## src/rtl/core_pkg.sv

```systemverilog
// Shared core definitions.
//   XLEN              : datapath width
//   RESET_PC_DEFAULT  : default first fetch address after reset
//   IMEM_BASE_DEFAULT : default byte address of imem word 0
//   ifetch_state_t    : fetch FSM states
package core_pkg;

   localparam int unsigned XLEN = 32;

   localparam logic [XLEN-1:0] RESET_PC_DEFAULT  = 32'h8000_0000;
   localparam logic [XLEN-1:0] IMEM_BASE_DEFAULT = 32'h8000_0000;

   typedef enum logic {
      BOOT = 1'b0,
      RUN  = 1'b1
   } ifetch_state_t;

endpackage

```

## src/rtl/ifetch.sv

```systemverilog
// Instruction fetch stage. Owns the PC, drives a synchronous-read imem and presents
// one PC/instruction pair per cycle to decode over a valid/ready handshake.
// Ports:
//   clk, rst        : clock, synchronous active-high reset
//   imem_addr       : byte address to imem (registered inside imem)
//   imem_data       : imem word for the address presented last cycle
//   redirect_valid  : execute requests a PC change this cycle
//   redirect_pc     : redirect target (low two bits ignored)
//   out_valid/ready : handshake toward decode
//   out_pc          : PC of the presented instruction
//   out_instr       : presented instruction word
//   out_fault       : out_pc lies outside the populated imem window
module ifetch
   import core_pkg::*;
#(
   parameter logic [XLEN-1:0] RESET_PC   = RESET_PC_DEFAULT,
   parameter logic [XLEN-1:0] IMEM_BASE  = IMEM_BASE_DEFAULT,
   parameter int unsigned     IMEM_WORDS = 256
) (
   input  logic            clk,
   input  logic            rst,
   output logic [XLEN-1:0] imem_addr,
   input  logic [XLEN-1:0] imem_data,
   input  logic            redirect_valid,
   input  logic [XLEN-1:0] redirect_pc,
   output logic            out_valid,
   input  logic            out_ready,
   output logic [XLEN-1:0] out_pc,
   output logic [XLEN-1:0] out_instr,
   output logic            out_fault
);

   // Window bounds in 33 bits so base + size cannot wrap.
   localparam logic [XLEN:0] IMEM_LO = {1'b0, IMEM_BASE};
   localparam logic [XLEN:0] IMEM_HI = IMEM_LO + ({1'b0, 32'(IMEM_WORDS)} << 2);

   function automatic logic out_of_range(input logic [XLEN-1:0] addr);
      logic [XLEN:0] wide;
      wide = {1'b0, addr};
      return (wide < IMEM_LO) || (wide >= IMEM_HI);
   endfunction

   ifetch_state_t   state, state_next;
   logic [XLEN-1:0] resp_pc;
   logic            resp_fault;

   // Fetch address and next state.
   always_comb begin
      imem_addr  = RESET_PC;
      state_next = RUN;
      if (rst) begin
         imem_addr = RESET_PC;
      end else if (redirect_valid) begin
         imem_addr = redirect_pc & ~32'h0000_0003;
      end else if (state == BOOT) begin
         imem_addr = RESET_PC;
      end else if (!out_ready) begin
         // Re-read the same word so imem_data stays stable under back-pressure.
         imem_addr = resp_pc;
      end else begin
         imem_addr = resp_pc + 32'd4;
      end
   end

   always_ff @(posedge clk) begin
      if (rst) begin
         state      <= BOOT;
         resp_pc    <= RESET_PC;
         resp_fault <= 1'b0;
      end else begin
         state      <= state_next;
         resp_pc    <= imem_addr;
         resp_fault <= out_of_range(imem_addr);
      end
   end

   // A redirect kills the word currently in flight.
   assign out_valid = (state == RUN) && !redirect_valid;
   assign out_pc    = resp_pc;
   assign out_fault = resp_fault;
   assign out_instr = imem_data;

endmodule

```

## config.mk

```make
export PLATFORM = asap7
export DESIGN_NAME = ifetch
export DESIGN_NICKNAME = d
export VERILOG_FILES = /design/src/rtl/core_pkg.sv /design/src/rtl/ifetch.sv
export SDC_FILE = /design/constraint.sdc
export NUM_CORES = 1
export LEC_CHECK = 0
export BUFFER_PORTS_ARGS = -buffer_cell BUFx2_ASAP7_75t_R
export CAP_MARGIN = 15
export CORE_MARGIN = 1
export CORE_UTILIZATION = 35
export CORNER = WC
export CTS_CLUSTER_DIAMETER = 20
export DETAILED_ROUTE_END_ITERATION = 16
export PLACE_DENSITY_LB_ADDON = 0.15
export SYNTH_ARGS = -nofsm -noshare
export SYNTH_HDL_FRONTEND = slang
export SYNTH_SLANG_ARGS = --single-unit
```

## constraint.sdc

```tcl
# times in ps, capacitances in fF
create_clock -name clk -period 1800 [get_ports clk]
set_input_delay 360 -clock clk [delete_from_list [all_inputs] [get_ports clk]]
set_output_delay 360 -clock clk [all_outputs]
set_load 0.5 [all_outputs]
```

* After elaboration in Yosys (flattened, before gate mapping) *
Index checks and enable logic that the tools add are counted.

word-level totals
  register bits after elaboration = 34
  bits of input ports = 68
  word-level logic and storage cells = 14

cells by class
  add/sub/neg operators = 1
  order comparisons = 2
  multiplexer cells = 5
  reductions and logical operators = 3

operators by type and width
  operator                                                         number
  32-bit two-way mux                                               4
  32-bit by 3-bit adder with 32-bit output, second input constant  1
  32-bit greater-or-equal comparator, second input constant        1
  32-bit less-than comparator, second input constant               1
  1-bit logical AND                                                1
  1-bit logical NOT                                                1
  1-bit logical OR                                                 1
  1-bit two-way mux                                                1

* Logic depth before layout (Yosys ltp) *
Gate-level depths: netlist of the first run.

  depth in word-level cells = 7
  mapped depth = 11
  gate-level depth less buffers = 8

* Worst setup path before layout of the first run *
No wires, ideal clock.

  path type = input port to output port
  from = in out_ready
  to = out imem_addr[19]
  data arrival time = 680.8 ps
  required time = 1440.0 ps
  setup slack = 759.2 ps
  cell stages on the path = 7
  cell sequence = INVx1 -> OR4x1 -> BUFx2 -> OR5x1 -> XNOR2x2 -> AO32x1 -> BUFx2

between the ends
  word-level cells in the longest chain between the ends = 4

RTL lines
  item                line          text
  start: declaration  ifetch.sv:27  input logic out_ready,
  32-bit two-way mux  ifetch.sv:57  end else if (!out_ready) begin
  32-bit two-way mux  ifetch.sv:55  end else if (state == BOOT) begin
  32-bit two-way mux  ifetch.sv:53  end else if (redirect_valid) begin
  32-bit two-way mux  ifetch.sv:51  if (rst) begin
  end: declaration    ifetch.sv:22  output logic [XLEN-1:0] imem_addr,

No other way between the ends.

* Worst setup path after layout of the first run *
  from = in out_ready
  to = out imem_addr[31]

The elaborated chain is that of the path after synthesis.

==> impl_metrics.tcl, run 1 <==
set metrics [dict create \
    status "complete, no violations" \
    core-area_um2 106.9 \
    grt_pass1_wl_mm 1.488 \
    tns_ps 0 \
    dr.pass1.iters 4 \
    ys_seq_elements 34 \
    dpl_worst_slack_ps 617.5 \
    syn_nets 417 \
    ys_seq_area_frac 0.2578 \
    track_usage 0.07701 \
    syn_inst 349 \
    hpwlAfterDp_um 788.9 \
    clk_pin_slew_ps 51 \
    ys_async_sr_fraction 0 \
    skew_ps 9.450 \
    initialDrtViolationCount 54 \
    synth_cell_types 29 \
    vias_per_cell 7.287 \
    finalSetupViolCount 0 \
    reg2reg_slack_ps 1134 \
    area_growth_pct 9.553 \
    cts_buffers 5 \
    cts_setup_buffers 0 \
    cts_tree "built" \
    grt_max_degree 36 \
    initial_core_util 0.3597 \
    syn_avg_cell_area_um2 0.1102 \
    vdd_drop_max_v 0.0003548 \
    n_antenna_cell 0 \
    tightest_slew_ps 169.9 \
    hp-class "register to register" \
    min-delay-start "out_pc[0]" \
    drt-total-wl_mm 1.016 \
    rsz0062_at_grt "no" \
    p_per_area_nw_per_um2 940.3 \
    placementRows 38 \
    io_pins 166 \
    reg2regPathDepth 7 \
    worstPathRequired_ps 1440 \
    synth.cell_area_um2 38.46 \
    drc 0 \
    leakage_uw 0.4983 \
    synth_warnings 1 \
    dp_cells 438 \
    design_area_um2 42.14 \
    startpoint_type "primary input" \
    finalHoldViolCount 0 \
    place_area_um2 41.38 \
    htree_levels 2 \
    layout-drive-gt1-share 0.3973 \
    maxCapViolations 0 \
    max_freq_mhz 845.3 \
    numClockSinks 34 \
    worstPathMaxFanout 11 \
    finalCritPeriodShare 0.6573 \
    final.min_clock_period_ps 1183 \
    clockBufferDepth 2 \
    setup_slack_ps 616.9 \
    fin_nets 437 \
    die_w_um 12.48 \
    gp_congestion 0.5417 \
    clkLatencyLatePin_ps 81 \
    arrival_ps 823 \
    maxSlewViolCount 0 \
    holdPathEnd "out_pc[0]" \
    r2r-start "out_pc[4]" \
    ant_nets 0 \
    grt_pass1_vias 3004 \
    io_buffers 99 \
    post_cts_resize_count 0 \
    relSlewSlack 0.4691 \
    grt-ovfl-total 0 \
    yosys_most_used_dff "DFFHQNx1" \
    vias 3250 \
    endpoint_kind "output pin" \
    hold_path_depth 1 \
    stdcell_count 446 \
    dieArea_um2 155.8 \
    wl_per_cell_um 2.278 \
    r2r_end "out_fault" \
    crit_type "primary input to output pin" \
    hold_buffers 0 \
    die_h_um 12.48 \
    cts-root-buf "BUFx2" \
]
-- kinds of logic after synthesis --
family,count (synthesis),synth area share
DFF,34,0.2578
xor gates and xnor gates,9,0.03829
buffers and inverters,128,0.2180
and+or+nand+nor,113,0.2862
AOI/OAI and AO/OA,65,0.1998
-- registers in the layout (all words and copies together) (netlist names) --
register / cells
out_pc: 32
state: 1
out_fault: 1
-- synth_stat cells, drive strengths merged, types with 2 or more instances --
library cell,count,area (um^2)
AO22,2,0.2624
XNOR2,9,1.473
OAI21,8,0.9331
AO32,39,4.549
NAND3,2,0.3208
AND5,2,0.2333
INV,41,1.793
NAND2,7,0.6124
AO21,9,0.7873
NOR3,3,0.4811
AND4,2,0.2041
OA31,2,0.4374
OR5,13,1.516
OR3,23,2.012
AND3,3,0.2624
AND2,18,1.575
DFFHQN,34,9.914
OR4,20,2.041
NOR2,11,0.9623
BUF,87,6.590
OR2,9,0.7873
-- critical path, cell delays in order --
cell	delay (ps)
BUFx2	30
INVx1	35
OR4x1	112
OR5x1	116
OR3x1	56
AO21x1	34
AOI21x1	28
INVx1	18
BUFx2	30
-- power by group --
part / switching [uW] / leakage [uW] / total, uW / internal [uW]
registers: 1.30 / 0.0940 / 19.7 / 18.3
logic: 3.59 / 0.393 / 8.37 / 4.38
clock network: 6.30 / 0.0118 / 11.5 / 5.24
-- cell type report --
class                           instances  area, um^2
Clock buffer                            8      0.7582
Tap cell                               76       2.216
Sequential cell                        34       9.914
Inverter                               41       1.793
Multi-Input combinational cell        187       20.16
Timing Repair Buffer                  100       7.290
Fill cell                             609       64.79
-- per-stage QoR --
stage          hold slack [ps]  power, uW    util
6_report                 90.16      39.62  0.3941
5_1_grt                  91.69      40.89  0.3941
4_1_cts                  91.07      39.83  0.3941
3_5_place_dp             89.45      28.85  0.3870
3_3_place_gp             90.44      28.84  0.3870
2_1_floorplan            86.87      27.29       -
-- cells in the final DEF, fill, tap and decap left out, types with 8 or more instances in the layout --
| cell | Yosys | layout |
|---|---|---|
| OAI21x1 | 8 | 8 |
| NOR2x1 | 11 | 11 |
| AO32x1 | 39 | 39 |
| AO21x1 | 9 | 9 |
| OR3x1 | 23 | 23 |
| DFFHQNx1 | 34 | 34 |
| AND2x2 | 18 | 18 |
| OR4x1 | 20 | 20 |
| OR5x1 | 13 | 13 |
| OR2x2 | 9 | 9 |
| INVx1 | 41 | 41 |
| BUFx2 | 82 | 106 |
-- per-layer routing --
| metal | wire, um | up-vias | GRT usage |
|---|---|---|---|
| M7 | 0 | - | 0 |
| M1 | - | 1225 | - |
| M5 | 59 | 12 | 0.02761 |
| M6 | 1 | 0 | 0.002488 |
| M4 | 96 | 107 | 0.03246 |
| M3 | 441 | 213 | 0.1418 |
| M2 | 417 | 1693 | 0.1754 |
-- worst max path at each step --
stage | start | end
finish | out_ready | imem_addr[31]
global route | out_ready | imem_addr[31]
CTS | out_ready | imem_addr[31]
detailed placement | out_ready | imem_addr[31]
global placement | out_ready | imem_addr[31]
floorplan | out_ready | imem_addr[19]
No activity file was read; power rests on OpenSTA's default activity.
==> run 2, diff against run 1 <==
clock period = 1070 ps   (was 1800 ps; I/O delays follow)
==> impl_metrics.tcl, run 2 (synthesized netlist as in run 1, its figures left out) <==
set metrics [dict create \
    status "complete, no violations" \
    grt_max_degree 36 \
    hpwlAfterDp_um 803.7 \
    fill_cells 619 \
    finalCritPeriodShare 0.8304 \
    grt_pass1_wl_mm 1.523 \
    seqPwrFrac 0.527 \
    n_antenna_cell 0 \
    startpoint_type "register" \
    finalSetupViolCount 0 \
    placementRows 38 \
    endpoint_kind "output pin" \
    hp-class "register to register" \
    rsz0062_at_grt "no" \
    initialDrtViolationCount 80 \
    drt-total-wl_mm 1.022 \
    crit_type "register to output pin" \
    tns_ps 0 \
    htree_levels 2 \
    track_usage 0.07828 \
    max_stage_delay_ps 122 \
    reg2regPathDepth 7 \
    arrival_ps 675 \
    power.switching_uw 18.70 \
    initial_core_util 0.3597 \
    cts_buffers 5 \
    combPwrFrac 0.220 \
    numClockSinks 34 \
    core-area_um2 106.9 \
    max_freq_mhz 1125 \
    clkLatencyLatePin_ps 80 \
    relSlewSlack 0.4762 \
    maxSlewViolCount 0 \
    post_cts_resize_count 0 \
    internal_power_uw 43.65 \
    grt_pass1_vias 3086 \
    ant_nets 0 \
    crit_top_cell "OR4x1" \
    gp_congestion 0.5467 \
    cts_tree "built" \
    dr.pass1.iters 6 \
    reg2reg_slack_ps 406 \
    maxCapViolations 0 \
    final.min_clock_period_ps 888.5 \
    grt-ovfl-total 0 \
    hold_buffers 0 \
    layout_commonest_cell "BUFx2" \
    final_cell_mix "BUFx2 (107), INVx1 (41), AO32x1 (39)" \
    holdWs_ps 90.84 \
    r2r_end "out_fault" \
    leakage_uw 0.4942 \
    clockBufferDepth 2 \
    holdPathEnd "out_pc[1]" \
    finalHoldViolCount 0 \
    tightest_slew_ps 167.6 \
    clk_pin_slew_ps 56 \
    cp_slowest_cell "DFFHQNx1" \
    die_w_um 12.48 \
    skew_ps 9.337 \
    r2r-start "out_pc[5]" \
    cts-root-buf "BUFx2" \
    vias_per_cell 7.316 \
    hold_path_depth 1 \
    fin_nets 437 \
    p_per_area_nw_per_um2 1498 \
    worstPathRequired_ps 856 \
    drc 0 \
    layout-drive-gt1-share 0.3973 \
    p_sw_frac 0.2975 \
    io_pins 166 \
    largest_register_ffs 32 \
    cts_setup_buffers 0 \
    wl_per_cell_um 2.291 \
    crit_chain "OR4x1 > OR4x1 > OR5x1 > OR3x1 > AO21x1 > AOI21x1 > INVx1 > BUFx2" \
    power_uw 62.85 \
    vdd_drop_max_v 0.0004581 \
    area_growth_pct 9.098 \
    die_h_um 12.48 \
    clockPowerShare 0.253 \
    io_buffers 99 \
    vias 3263 \
    min-delay-start "out_pc[1]" \
    dieArea_um2 155.8 \
    worstPathMaxFanout 11 \
]
run 2: power groups by stage:
stage               clock network [uW]  registers (uW)  logic [uW]
finish                            15.9            33.1        13.8
global route                      17.0            33.3        14.7
CTS                               16.3            33.1        14.0
detailed placement                   0            34.3        14.0
global placement                     0            34.3        13.9
floorplan                            0            33.6        12.0
run 2: worst max-delay path by stage:
stage	start	endpoint	depth (start not counted)
after floorplan	out_ready	imem_addr[19]	7
after global placement	out_ready	imem_addr[31]	9
after detailed placement	out_ready	imem_addr[31]	9
after CTS	out_ready	imem_addr[31]	9
after global routing	out_pc[4]	imem_addr[31]	8
final	out_pc[5]	imem_addr[31]	8
run 2: metal layers:
metal  GRT usage  wire length (um)
M3        0.1502               457
M2        0.1733               396
M6      0.002488                 1
M4       0.03272               109
M5       0.02572                56
M7             0                 0
run 2: final cells by class:
| cell class | count | area (um^2) | share of cell area |
|---|---|---|---|
| sequential | 34 | 9.914 | 0.2363 |
| clock inverter | 1 | 0.07290 | 0.001737 |
| multi-input combinational | 187 | 20.16 | 0.4805 |
| timing repair buffer | 100 | 7.290 | 0.1737 |
| clock buffer | 7 | 0.5103 | 0.01216 |
| tap | 76 | 2.216 | 0.05281 |
| inverter | 41 | 1.793 | 0.04274 |
run 2: stage by stage:
step	utilization	instances	instance area (um^2)	setup WS [ps]
floorplan	-	349	38.46	321.2
global placement	0.3870	438	41.38	182.8
detailed placement	0.3870	438	41.38	185.7
CTS	0.3924	446	41.96	184.5
global route	0.3924	446	41.96	159.6
finish	0.3924	446	41.96	181.5
run 2: worst max-delay path: cells and delay by family (launching register included):
family / cells / cell delay, ps
buf+inv: 2 / 48
simple gates: 4 / 359
flops: 1 / 122
compound gates: 2 / 62
==> run 3, diff against run 2 <==
ABC_AREA = 1   (was unset)
clock period = 902 ps   (was 1070 ps; I/O delays follow)
==> impl_metrics.tcl, run 3 <==
set metrics [dict create \
    postLayoutCoreUtil 0.4172 \
    cts_tree "built" \
    fin_nets 558 \
    hp-class "register to register" \
    cts_setup_buffers 0 \
    r2r-start "out_pc[2]" \
    io_buffers 99 \
    wl_m2_um 434 \
    crit_top_cell "BUFx2" \
    io_pins 166 \
    fill_cells 722 \
    max_freq_mhz 1354 \
    synth_cell_types 27 \
    hpwlAfterDp_um 872.8 \
    die_w_um 13.35 \
    vdd_drop_max_v 0.0005334 \
    min-delay-start "out_pc[0]" \
    clkLatencyLatePin_ps 79 \
    relSlewSlack 0.3125 \
    dr.pass1.iters 2 \
    grt_max_degree 34 \
    final.min_clock_period_ps 738.6 \
    p_per_area_nw_per_um2 1551 \
    die_h_um 13.35 \
    worstPathMaxFanout 29 \
    finalHoldViolCount 0 \
    ys_seq_area_frac 0.2199 \
    tns_ps 0 \
    synth_top_cell_by_area "DFFHQNx1" \
    ant_nets 0 \
    vias 3411 \
    n_antenna_cell 0 \
    largest_register_ffs 32 \
    synth_warnings 1 \
    synthTopCellsByArea "DFFHQNx1 (22%), AND2x2 (13%), NAND2x1 (12%)" \
    hold_buffers 0 \
    m3_length_um 480 \
    wl_per_cell_um 1.827 \
    ys_top_cells_by_count "AND2x2 (67), INVx1 (64), NAND2x1 (60)" \
    syn_nets 494 \
    numClockSinks 34 \
    initial_core_util 0.3610 \
    worstPathRequired_ps 722 \
    arrival_ps 558 \
    max_stage_delay_ps 114 \
    skew_ps 4.368 \
    post_cts_resize_count 0 \
    cts_buffers 5 \
    status "complete, no violations" \
    layout_commonest_cell "BUFx2" \
    grt_pass1_wl_mm 1.619 \
    area_growth_pct 15.58 \
    critical-path-top-delay-family "buffers and inverters" \
    layout-drive-gt1-share 0.3947 \
    synth_top_area_frac 0.2199 \
    track_usage 0.07143 \
    setup_slack_ps 163.4 \
    yosysMostFrequentCell "AND2x2" \
    startpoint "redirect_valid" \
    ys_async_sr_fraction 0 \
    grt_pass1_vias 3444 \
    path_buf_inv 4 \
    maxCapViolations 0 \
    vias_per_cell 5.974 \
    crit_chain "BUFx2 > BUFx2 > INVx1 > NAND3x1 > AOI21x1 > BUFx2" \
    syn_avg_cell_area_um2 0.1059 \
    yosys_most_used_dff "DFFHQNx1" \
    crit_type "primary input to output pin" \
    cts-root-buf "BUFx4" \
    finalCritPeriodShare 0.8188 \
    ys_seq_elements 34 \
    clk_pin_slew_ps 31 \
    drt-total-wl_mm 1.043 \
    leakage_uw 0.6208 \
    startpoint_type "primary input" \
    placementRows 41 \
    endpoint_kind "output pin" \
    dpl_worst_slack_ps 162.2 \
    maxSlewViolCount 0 \
    rsz0062_at_grt "no" \
    syn_inst 426 \
    grt-ovfl-total 0 \
    final_cell_mix "BUFx2 (100), AND2x2 (67), INVx1 (63)" \
    clockBufferDepth 2 \
    synth.cell_area_um2 45.10 \
    holdWs_ps 94.35 \
    initialDrtViolationCount 48 \
    gp_congestion 0.5522 \
    htree_levels 2 \
    drc 0 \
    dieArea_um2 178.2 \
    finalSetupViolCount 0 \
    core-area_um2 124.9 \
    tightest_slew_ps 220.0 \
    cp_slowest_cell "BUFx2" \
    wl_m4_um 64 \
]
## run 3: cell families (layout without fill, tap and decap cells)
family	after synthesis	in the layout	share of synthesized area
buf+inv	113	176	0.1452
xor+xnor	2	2	0.007436
flops	34	34	0.2199
simple gates	209	209	0.4546
compound gates	68	68	0.1730
## run 3: metrics by stage
stage	total power, uW	std cells	cell area [um^2]
detailed placement	61.91	565	51.50
finish	80.86	571	52.12
CTS	82.04	571	52.12
global route	84.22	571	52.12
floorplan	56.54	426	45.10
global placement	61.82	565	51.50
## run 3: routing by layer
metal / vias to the layer above / global-route usage / share of wire
M1: 1400 / - / -
M2: 1755 / 0.1567 / 0.42
M3: 131 / 0.1403 / 0.46
M4: 115 / 0.02372 / 0.061
M5: 10 / 0.02737 / 0.059
M6: 0 / 0.002101 / 0.00096
M7: - / 0 / 0
## run 3: area by class of cell
cell class	count	area (um^2)	share of cell area
sequential	34	9.914	0.1902
multi-input combinational	279	28.64	0.5494
inverter	67	3.003	0.05762
timing repair buffer	103	7.552	0.1449
tap	82	2.391	0.04587
clock buffer	6	0.6269	0.01203
## run 3: power by group
group / leakage [uW] / switching [uW] / internal, uW
sequential: 0.0939 / 2.12 / 36.7
combinational: 0.517 / 11.0 / 9.84
clock: 0.0101 / 11.1 / 9.41
total: 0.621 / 24.3 / 55.9
## run 3: final timing paths
kind / end / slack (ps) / depth (start not counted)
worst max-delay path: imem_addr[22] / 163 / 6
worst max register to register: out_fault / 367 / 11
worst min-delay path: out_pc[0] / 94 / 2
worst min register to register: out_pc[0] / 94 / 2
## run 3: worst register-to-register path: cells and delay by family (launching register included)
| family | cells | stage delay, ps |
|---|---|---|
| AND/OR/NAND/NOR | 9 | 354 |
| AO/OA/AOI/OAI | 2 | 51 |
| flip-flops | 1 | 110 |
